--- src/rtl/wb_pkg.sv ---
// Shared types and constants for the two-master pipelined Wishbone arbiter.
package wb_pkg;

    typedef enum logic [1:0] {
        ARB_IDLE  = 2'd0,
        ARB_OWN_A = 2'd1,
        ARB_OWN_B = 2'd2
    } arb_state_t;

    localparam int WB_PEND_W = 5;
    localparam int WB_TMO_W  = 10;

    localparam logic [WB_PEND_W-1:0] WB_PEND_MAX = '1;

endpackage

--- src/rtl/wb_pipe_arbiter_if.sv ---
// Bus bundle around the arbiter: master A (data), master B (prefetch) and the shared global bus.
// 'slave' is the arbiter's view; 'master' is the view of whatever drives the masters and the bus slave.
interface wb_pipe_arbiter_if #(
    parameter int AW = 32
);
    logic          i_a_cyc, i_a_stb, i_a_we;
    logic [AW-1:0] i_a_addr;
    logic [31:0]   i_a_data;
    logic          o_a_ack, o_a_stall, o_a_err;

    logic          i_b_cyc, i_b_stb, i_b_we;
    logic [AW-1:0] i_b_addr;
    logic [31:0]   i_b_data;
    logic          o_b_ack, o_b_stall, o_b_err;

    logic          o_wb_cyc, o_wb_stb, o_wb_we;
    logic [AW-1:0] o_wb_addr;
    logic [31:0]   o_wb_data;
    logic          i_wb_ack, i_wb_stall, i_wb_err;

    modport slave (
        input  i_a_cyc, i_a_stb, i_a_we, i_a_addr, i_a_data,
        output o_a_ack, o_a_stall, o_a_err,
        input  i_b_cyc, i_b_stb, i_b_we, i_b_addr, i_b_data,
        output o_b_ack, o_b_stall, o_b_err,
        output o_wb_cyc, o_wb_stb, o_wb_we, o_wb_addr, o_wb_data,
        input  i_wb_ack, i_wb_stall, i_wb_err
    );

    modport master (
        output i_a_cyc, i_a_stb, i_a_we, i_a_addr, i_a_data,
        input  o_a_ack, o_a_stall, o_a_err,
        output i_b_cyc, i_b_stb, i_b_we, i_b_addr, i_b_data,
        input  o_b_ack, o_b_stall, o_b_err,
        input  o_wb_cyc, o_wb_stb, o_wb_we, o_wb_addr, o_wb_data,
        output i_wb_ack, i_wb_stall, i_wb_err
    );

endinterface

--- src/rtl/wb_arb_timeout.sv ---
// Response watchdog: down-counter reloaded whenever nothing is outstanding or a response arrives;
// o_expire pulses on the clock the count reaches zero with a request still unanswered.
module wb_arb_timeout
    import wb_pkg::*;
#(
    parameter int TIMEOUT = 1023
) (
    input  logic i_clk,
    input  logic i_rst_n,
    input  logic i_pend_nz,
    input  logic i_resp,
    output logic o_expire
);

    localparam logic [WB_TMO_W-1:0] TC_LOAD = WB_TMO_W'(TIMEOUT - 1);

    logic [WB_TMO_W-1:0] cnt;
    logic                run;

    assign run      = i_pend_nz & ~i_resp;
    assign o_expire = run & (cnt == '0);

    always_ff @(posedge i_clk or negedge i_rst_n) begin
        if (!i_rst_n) begin
            cnt <= TC_LOAD;
        end else if (!run) begin
            cnt <= TC_LOAD;
        end else if (cnt != '0) begin
            cnt <= cnt - 1'b1;
        end
    end

endmodule

--- src/rtl/wb_pipe_arbiter.sv ---
// Two-master pipelined Wishbone arbiter: A = memory-unit data path, B = instruction prefetch.
// Define WBARB_TIMEOUT_EN to add the missing-ACK watchdog (forced error after TIMEOUT clocks).
//
// state     | meaning
// ARB_IDLE  | no owner, both masters stalled, shared bus idle
// ARB_OWN_A | master A owns the shared bus until it drops CYC
// ARB_OWN_B | master B owns the shared bus until it drops CYC
module wb_pipe_arbiter
    import wb_pkg::*;
#(
    parameter int AW      = 32,
    parameter int PRIO_A  = 1,
    parameter int TIMEOUT = 1023
) (
    input  logic             i_clk,
    input  logic             i_rst_n,
    wb_pipe_arbiter_if.slave bus
);

    if (TIMEOUT < 1 || TIMEOUT > 1023) begin : g_bad_timeout
        $error("wb_pipe_arbiter: TIMEOUT must be in 1..1023");
    end

    arb_state_t           state, state_nxt;
    logic                 last_b;
    logic [WB_PEND_W-1:0] pend, pend_nxt;
    logic                 expire;
    logic                 lock_a, lock_b;
    logic                 req_a, req_b;

    logic                 fwd_cyc, fwd_stb, fwd_we;
    logic [AW-1:0]        fwd_addr;
    logic [31:0]          fwd_data;
    logic                 own_a, own_b;
    logic                 accept, resp;

`ifdef WBARB_TIMEOUT_EN
    wb_arb_timeout #(
        .TIMEOUT (TIMEOUT)
    ) u_timeout (
        .i_clk     (i_clk),
        .i_rst_n   (i_rst_n),
        .i_pend_nz (pend != '0),
        .i_resp    (resp),
        .o_expire  (expire)
    );

    // A timed-out master is locked out until it finally drops CYC, so it cannot be re-granted mid-cycle.
    always_ff @(posedge i_clk or negedge i_rst_n) begin
        if (!i_rst_n) begin
            lock_a <= 1'b0;
            lock_b <= 1'b0;
        end else begin
            lock_a <= bus.i_a_cyc & (lock_a | (expire & (state == ARB_OWN_A)));
            lock_b <= bus.i_b_cyc & (lock_b | (expire & (state == ARB_OWN_B)));
        end
    end
`else
    assign expire = 1'b0;
    assign lock_a = 1'b0;
    assign lock_b = 1'b0;
`endif

    assign req_a  = bus.i_a_cyc & ~lock_a;
    assign req_b  = bus.i_b_cyc & ~lock_b;
    assign resp   = bus.i_wb_ack | bus.i_wb_err;
    assign accept = fwd_stb & ~bus.i_wb_stall;

    always_ff @(posedge i_clk or negedge i_rst_n) begin
        if (!i_rst_n) begin
            state <= ARB_IDLE;
        end else begin
            state <= state_nxt;
        end
    end

    always_comb begin
        state_nxt = state;
        case (state)
            ARB_IDLE: begin
                if (req_a && req_b) begin
                    state_nxt = ((PRIO_A != 0) || last_b) ? ARB_OWN_A : ARB_OWN_B;
                end else if (req_a) begin
                    state_nxt = ARB_OWN_A;
                end else if (req_b) begin
                    state_nxt = ARB_OWN_B;
                end
            end
            ARB_OWN_A: if (!bus.i_a_cyc || expire) state_nxt = ARB_IDLE;
            ARB_OWN_B: if (!bus.i_b_cyc || expire) state_nxt = ARB_IDLE;
            default:   state_nxt = ARB_IDLE;
        endcase
    end

    always_comb begin
        own_a    = (state == ARB_OWN_A);
        own_b    = (state == ARB_OWN_B);
        fwd_cyc  = 1'b0;
        fwd_stb  = 1'b0;
        fwd_we   = 1'b0;
        fwd_addr = '0;
        fwd_data = '0;
        if (own_a) begin
            fwd_cyc  = bus.i_a_cyc;
            fwd_stb  = bus.i_a_stb & bus.i_a_cyc;
            fwd_we   = bus.i_a_we;
            fwd_addr = bus.i_a_addr;
            fwd_data = bus.i_a_data;
        end else if (own_b) begin
            fwd_cyc  = bus.i_b_cyc;
            fwd_stb  = bus.i_b_stb & bus.i_b_cyc;
            fwd_we   = bus.i_b_we;
            fwd_addr = bus.i_b_addr;
            fwd_data = bus.i_b_data;
        end
        if (expire) begin
            fwd_cyc = 1'b0;
            fwd_stb = 1'b0;
        end
    end

    assign bus.o_wb_cyc  = fwd_cyc;
    assign bus.o_wb_stb  = fwd_stb;
    assign bus.o_wb_we   = fwd_we;
    assign bus.o_wb_addr = fwd_addr;
    assign bus.o_wb_data = fwd_data;

    assign bus.o_a_stall = ~own_a | bus.i_wb_stall;
    assign bus.o_b_stall = ~own_b | bus.i_wb_stall;
    assign bus.o_a_ack   = own_a & bus.i_wb_ack;
    assign bus.o_b_ack   = own_b & bus.i_wb_ack;
    assign bus.o_a_err   = own_a & (bus.i_wb_err | expire);
    assign bus.o_b_err   = own_b & (bus.i_wb_err | expire);

    always_ff @(posedge i_clk or negedge i_rst_n) begin
        if (!i_rst_n) begin
            last_b <= 1'b1;
        end else if ((state == ARB_IDLE) && (state_nxt != ARB_IDLE)) begin
            last_b <= (state_nxt == ARB_OWN_B);
        end
    end

    // Outstanding-request count; a new owner or any error abandons whatever was in flight.
    always_comb begin
        pend_nxt = pend;
        if ((state_nxt != state) || bus.i_wb_err || expire) begin
            pend_nxt = '0;
        end else if (accept && !resp) begin
            if (pend != WB_PEND_MAX) pend_nxt = pend + WB_PEND_W'(1);
        end else if (resp && !accept) begin
            if (pend != '0) pend_nxt = pend - WB_PEND_W'(1);
        end
    end

    always_ff @(posedge i_clk or negedge i_rst_n) begin
        if (!i_rst_n) begin
            pend <= '0;
        end else begin
            pend <= pend_nxt;
        end
    end

endmodule

--- src/flat_wrapper.sv ---
// flat-port wrapper written by rule: the top's interface ports become plain ports
module wb_pipe_arbiter_flat import wb_pkg::*;
#(
    parameter int AW      = 32,
    parameter int PRIO_A  = 1,
    parameter int TIMEOUT = 1023
)
  (i_clk, i_rst_n, bus_i_a_cyc, bus_i_a_stb, bus_i_a_we, bus_i_a_addr, bus_i_a_data, bus_o_a_ack, bus_o_a_stall, bus_o_a_err, bus_i_b_cyc, bus_i_b_stb, bus_i_b_we, bus_i_b_addr, bus_i_b_data, bus_o_b_ack, bus_o_b_stall, bus_o_b_err, bus_o_wb_cyc, bus_o_wb_stb, bus_o_wb_we, bus_o_wb_addr, bus_o_wb_data, bus_i_wb_ack, bus_i_wb_stall, bus_i_wb_err);
  wb_pipe_arbiter_if #(.AW(AW)) bus_i ();
  input  logic i_clk;
  input  logic i_rst_n;
  input wire logic [$bits(bus_i.i_a_cyc)-1:0] bus_i_a_cyc;
  input wire logic [$bits(bus_i.i_a_stb)-1:0] bus_i_a_stb;
  input wire logic [$bits(bus_i.i_a_we)-1:0] bus_i_a_we;
  input wire logic [$bits(bus_i.i_a_addr)-1:0] bus_i_a_addr;
  input wire logic [$bits(bus_i.i_a_data)-1:0] bus_i_a_data;
  output wire logic [$bits(bus_i.o_a_ack)-1:0] bus_o_a_ack;
  output wire logic [$bits(bus_i.o_a_stall)-1:0] bus_o_a_stall;
  output wire logic [$bits(bus_i.o_a_err)-1:0] bus_o_a_err;
  input wire logic [$bits(bus_i.i_b_cyc)-1:0] bus_i_b_cyc;
  input wire logic [$bits(bus_i.i_b_stb)-1:0] bus_i_b_stb;
  input wire logic [$bits(bus_i.i_b_we)-1:0] bus_i_b_we;
  input wire logic [$bits(bus_i.i_b_addr)-1:0] bus_i_b_addr;
  input wire logic [$bits(bus_i.i_b_data)-1:0] bus_i_b_data;
  output wire logic [$bits(bus_i.o_b_ack)-1:0] bus_o_b_ack;
  output wire logic [$bits(bus_i.o_b_stall)-1:0] bus_o_b_stall;
  output wire logic [$bits(bus_i.o_b_err)-1:0] bus_o_b_err;
  output wire logic [$bits(bus_i.o_wb_cyc)-1:0] bus_o_wb_cyc;
  output wire logic [$bits(bus_i.o_wb_stb)-1:0] bus_o_wb_stb;
  output wire logic [$bits(bus_i.o_wb_we)-1:0] bus_o_wb_we;
  output wire logic [$bits(bus_i.o_wb_addr)-1:0] bus_o_wb_addr;
  output wire logic [$bits(bus_i.o_wb_data)-1:0] bus_o_wb_data;
  input wire logic [$bits(bus_i.i_wb_ack)-1:0] bus_i_wb_ack;
  input wire logic [$bits(bus_i.i_wb_stall)-1:0] bus_i_wb_stall;
  input wire logic [$bits(bus_i.i_wb_err)-1:0] bus_i_wb_err;
  assign bus_i.i_a_cyc = bus_i_a_cyc;
  assign bus_i.i_a_stb = bus_i_a_stb;
  assign bus_i.i_a_we = bus_i_a_we;
  assign bus_i.i_a_addr = bus_i_a_addr;
  assign bus_i.i_a_data = bus_i_a_data;
  assign bus_o_a_ack = bus_i.o_a_ack;
  assign bus_o_a_stall = bus_i.o_a_stall;
  assign bus_o_a_err = bus_i.o_a_err;
  assign bus_i.i_b_cyc = bus_i_b_cyc;
  assign bus_i.i_b_stb = bus_i_b_stb;
  assign bus_i.i_b_we = bus_i_b_we;
  assign bus_i.i_b_addr = bus_i_b_addr;
  assign bus_i.i_b_data = bus_i_b_data;
  assign bus_o_b_ack = bus_i.o_b_ack;
  assign bus_o_b_stall = bus_i.o_b_stall;
  assign bus_o_b_err = bus_i.o_b_err;
  assign bus_o_wb_cyc = bus_i.o_wb_cyc;
  assign bus_o_wb_stb = bus_i.o_wb_stb;
  assign bus_o_wb_we = bus_i.o_wb_we;
  assign bus_o_wb_addr = bus_i.o_wb_addr;
  assign bus_o_wb_data = bus_i.o_wb_data;
  assign bus_i.i_wb_ack = bus_i_wb_ack;
  assign bus_i.i_wb_stall = bus_i_wb_stall;
  assign bus_i.i_wb_err = bus_i_wb_err;
  wb_pipe_arbiter #(.AW(AW), .PRIO_A(PRIO_A), .TIMEOUT(TIMEOUT)) u_core (.i_clk(i_clk), .i_rst_n(i_rst_n), .bus(bus_i));
endmodule
--- config.mk ---
export PLATFORM = ihp-sg13g2
export DESIGN_NAME = wb_pipe_arbiter_flat
export DESIGN_NICKNAME = d
export VERILOG_FILES = /design/src/rtl/wb_pkg.sv /design/src/rtl/wb_pipe_arbiter_if.sv /design/src/rtl/wb_arb_timeout.sv /design/src/rtl/wb_pipe_arbiter.sv /design/src/flat_wrapper.sv
export SDC_FILE = /design/constraint.sdc
export NUM_CORES = 1
export LEC_CHECK = 0
export BUFFER_PORTS_ARGS = -buffer_cell sg13g2_buf_2
export CELL_PAD_IN_SITES_DETAIL_PLACEMENT = 1
export CELL_PAD_IN_SITES_GLOBAL_PLACEMENT = 2
export CORE_UTILIZATION = 12
export CTS_CLUSTER_DIAMETER = 100
export CTS_CLUSTER_SIZE = 6
export DETAILED_ROUTE_END_ITERATION = 10
export PLACE_DENSITY = 0.86
export SYNTH_ARGS = -nofsm -noshare
export SYNTH_HDL_FRONTEND = slang
export SYNTH_SLANG_ARGS = --single-unit
--- constraint.sdc ---
create_clock -name i_clk -period 0.96 [get_ports i_clk]
set_input_delay 0 -clock i_clk [delete_from_list [all_inputs] [get_ports i_clk]]
set_output_delay 0 -clock i_clk [all_outputs]
set_load 0.01 [all_outputs]
Word-level counts from Yosys, hierarchy flattened
Index checks and enable logic that the tools add are counted.
Widths: inputs -> output; s select.
{"block": "totals", "ff_bits": 2, "latch_bits": 0, "ram_bits": 0, "rom_bits": 0, "input_bits": 139, "memories": 0}
{"block": "op_classes", "n_addsub": 0, "mul": 0, "n_div": 0, "n_lt_le_gt_ge": 0, "n_eq_ne": 5, "shift": 0, "mux": 16, "n_bitwise": 10, "reduce_logical": 3}
{"cell": "$mux 32", "count": 4}
{"cell": "$mux 2", "count": 5}
{"cell": "$and 1x1->1", "count": 6}
{"cell": "$mux 1", "count": 6}
{"cell": "$pmux 2 s3", "count": 1}
{"cell": "$ne 2x2->1 const B", "count": 2}
{"cell": "$ne 4x3->1 const B", "count": 1}
{"cell": "$reduce_and 3->1", "count": 1}
{"cell": "$eq 2x1->1 const B", "count": 1}
{"cell": "$eq 2x2->1 const B", "count": 1}
{"cell": "$logic_not 2->1", "count": 1}
{"cell": "$not 1->1", "count": 2}
{"cell": "$or 1x1->1", "count": 2}
{"cell": "$logic_and 1x1->1", "count": 1}

Depth between registers and ports, before layout
{"block": "logic_depth", "depth_word": 4, "depth_mapped": 6}

Least setup slack after synthesis
Ideal clock, no wire load.
{"block": "synth_timing", "path_kind": "flip-flop to output port", "from": "register u_core.state[1]", "to": "output bus_o_wb_data[10]", "arrival_time_ns": 0.704, "required_time_ns": 0.960, "path_slack_ns": 0.256, "path_stages_with_launch": 7, "path_cell_list": "dfrbpq_1 > nor2b_2 > buf_8 > buf_16 > buf_16 > a22oi_1 > inv_1"}
{"block": "synth_via", "elab_chain_len": 3}
{"element": "start: declaration", "line_no": "wb_pipe_arbiter.sv:24", "text": "arb_state_t state, state_nxt;"}
{"element": "start signal: assignment", "line_no": "wb_pipe_arbiter.sv:73", "text": "state <= state_nxt;"}
{"element": "$eq 2x2->1", "line_no": "wb_pipe_arbiter.sv:97", "text": "own_b = (state == ARB_OWN_B);"}
{"element": "$mux 32", "line_no": "wb_pipe_arbiter.sv:109", "text": "end else if (own_b) begin"}
{"element": "$mux 32 *", "line_no": "wb_pipe_arbiter.sv:103", "text": "if (own_a) begin"}
{"element": "end: declaration", "line_no": "flat_wrapper.sv:32", "text": "output wire logic [$bits(bus_i.o_wb_data)-1:0] bus_o_wb_data;"}
Mark *: on every way between the ends. The rest lies on a longest branch, timed or not.

Final worst setup path
{"block": "layout_timing", "from": "register u_core.state[1]", "to": "output bus_o_wb_data[12]"}
The elaborated chain is that of the path after synthesis.

==> impl_metrics.toml <==
[cells_and_area]
drive_above_1_share_pct = 61.2
regMostFlops = "u_core.state"
largestRegisters = "u_core.state: 2 flops"
final_cell_mix = "buf_2 (215), a22oi_1 (65), inv_1 (65), buf_8 (17), buf_1 (8)"
area_growth_syn_to_layout_pct = 108
diodes = 0
largest_reg_flops = 2
finalNetCount = 535
multi_input_area_um2 = 865
layout.filler_cells = 1241
final_common_cell = "buf_2"
regArea_um2 = 102

[clock_tree]
cts_buffers = 3
clk_latency_ns = 0.15
numClockSinks = 2
htreeDepth = 1
path_clk_slew_ns = 0.02
cts_buffer_depth = 2
cts_tree = "built"
cts-root-buf = "buf_4"

[global_routing]
grt.total_usage_pct = 5.37
grt_start_max_net_pins = 9
antenna_found_initial = 0
grt_pass1_wl_um = 14800
overflow = 0
grt_pass1_vias = 2034

[outcome]
status = "completed"

[drt]
routed_via_density = 4.73
num_vias = 1863
drt_iter0_drc = 46
firstDrtPassIters = 4
drc = 0
postRouteAntennaNets = 0
avgRoutedWirePerCell_um = 28.8
routed_wirelength_um = 11300

[logic_synthesis]
synth_comb_area_leader = "buffers and inverters"
syn_avg_cell_area_um2 = 11.1
synth-xor-area-share_pct = 0
synth-simple-area-share_pct = 7.66
synth-seq-cells = 2
synth.area.mux_share_pct = 0
ys_area_mm2 = 0.00182
synth_fp_nets = 304
syn_inst = 165
yosys_warnings = 1
synth_cell_types = 12
synth_compound_area_share_pct = 39.7
synth_area_mm2 = 0.00183
synth_seq_area_share_pct = 5.38

[sta]
finalClockSkew_ns = 0.00136
rsz0062_at_grt = "true"
period_share_pct = 97.4
fmax_mhz = 1070
slew-limit-headroom_pct = 95.2
drv_fanout = 0
final_hold_viol_count = 0
fin_ws_ns = 0.0249
layout_min_cycle_time_ns = 0.935
hold_slack_ns = 0.0248
setup_violations = 0
drv_slew = 0
tightest_slew_ns = 0.121

[floorplan]
die_h_um = 158
initial_core_util_pct = 12.3
taps = 0
die-area_mm2 = 0.0251
core-area_mm2 = 0.0149
rows = 32
ios = 212
die_w_um = 158

[pwr]
power_density_mw_per_mm2 = 272
leakage_nw = 674
ir_worst_vdd_mv = 1.98

[run]
maxCapViolCount = 0

[placed_design]
gp_congestion = 0.609
detailed_place_hpwl_um = 10300
portBuffers = 211
pre_cts_slack_ns = 0.0369

[critical_path]
end_kind = "output port"
crit_type = "reg -> out"
cp-start-kind = "register"
cp.required_ns = 0.96
r2r_cells = 3
critical_path.max_fanout = 7
crit_arrival_ns = 0.94

[worst_hold_path]
hold_class = "in -> async"
[logic make-up (layout without fill, tap and decap cells)]
| family | count (synthesis) | count (layout) |
|---|---|---|
| buffers and inverters | 81 | 310 |
| AOI/OAI and AO/OA | 67 | 67 |
| and+or+nand+nor | 15 | 15 |
| DFF | 2 | 2 |
[synthesized netlist by cell type]
library cell,instances,area [µm²]
o21ai_1,2,18.1
and2_1,4,36.3
nor2b_2,2,25.4
nor2b_1,3,27.2
a22oi_1,65,705
dfrbpq_1,2,98.0
buf_16,6,272
buf_8,10,236
nand2_1,2,14.5
nand3_1,2,18.1
nand2b_1,2,18.1
inv_1,65,354
[path summary, 6_finish.rpt]
kind	from	endpoint	slack, ns
min	i_rst_n	u_core.state[1]	0.02
min in group i_clk	bus_i_a_cyc	u_core.state[0]	0.03
max reg2reg	u_core.state[0]	u_core.state[1]	0.34
max in group asynchronous	i_rst_n	u_core.state[0]	0.91
min reg2reg	u_core.state[1]	u_core.state[0]	0.40
max	u_core.state[1]	bus_o_wb_data[12]	0.02
[critical path, cell delays in order, from the launching register on]
cell	delay, ns
dfrbpq_2	0.19
nor2b_2	0.16
buf_8	0.12
buf_2	0.11
a22oi_1	0.08
inv_1	0.04
buf_2	0.08
[layer usage]
layer	GRT usage, %	up-vias	routed length (µm)
Metal2	12.0	843	5520
Metal3	9.66	8	5790
Metal1	-	1012	-
Metal4	0	0	28
Metal5	0	-	0
[area by class of cell]
type	count	share of cell area, %
repair buffers	242	64.1
clock buffers	3	1.15
multi-input cells	82	22.8
flip-flops and latches	2	2.67
inverters	65	9.30
[repair_timing]
item	in CTS	in global routing
gates resized for setup	21	22
endpoints found under the setup margin	61	65
pin swaps	0	1
hold endpoints to repair	0	0
hold buffers	0	0
setup buffers	2	4
[stage by stage]
step           area (µm²)  TNS [ns]  util, %  std cells  total power, mW
2_1_floorplan        1830         0        -        165            0.477
3_3_place_gp         3490         0     23.4        385            0.790
3_5_place_dp         3490         0     23.4        385            0.809
4_1_cts              3600         0     24.2        390            0.979
5_1_grt              3800    -0.906     25.6        394             1.11
6_report             3800         0     25.6        394             1.04
[power breakdown]
group | internal (mW) | total, mW | switching, mW
logic | 0.435 | 0.765 | 0.330
registers | 0.120 | 0.123 | 0.00272
clock network | 0.113 | 0.147 | 0.0333
total | 0.668 | 1.04 | 0.366
(Power assumes the default switching activity.)
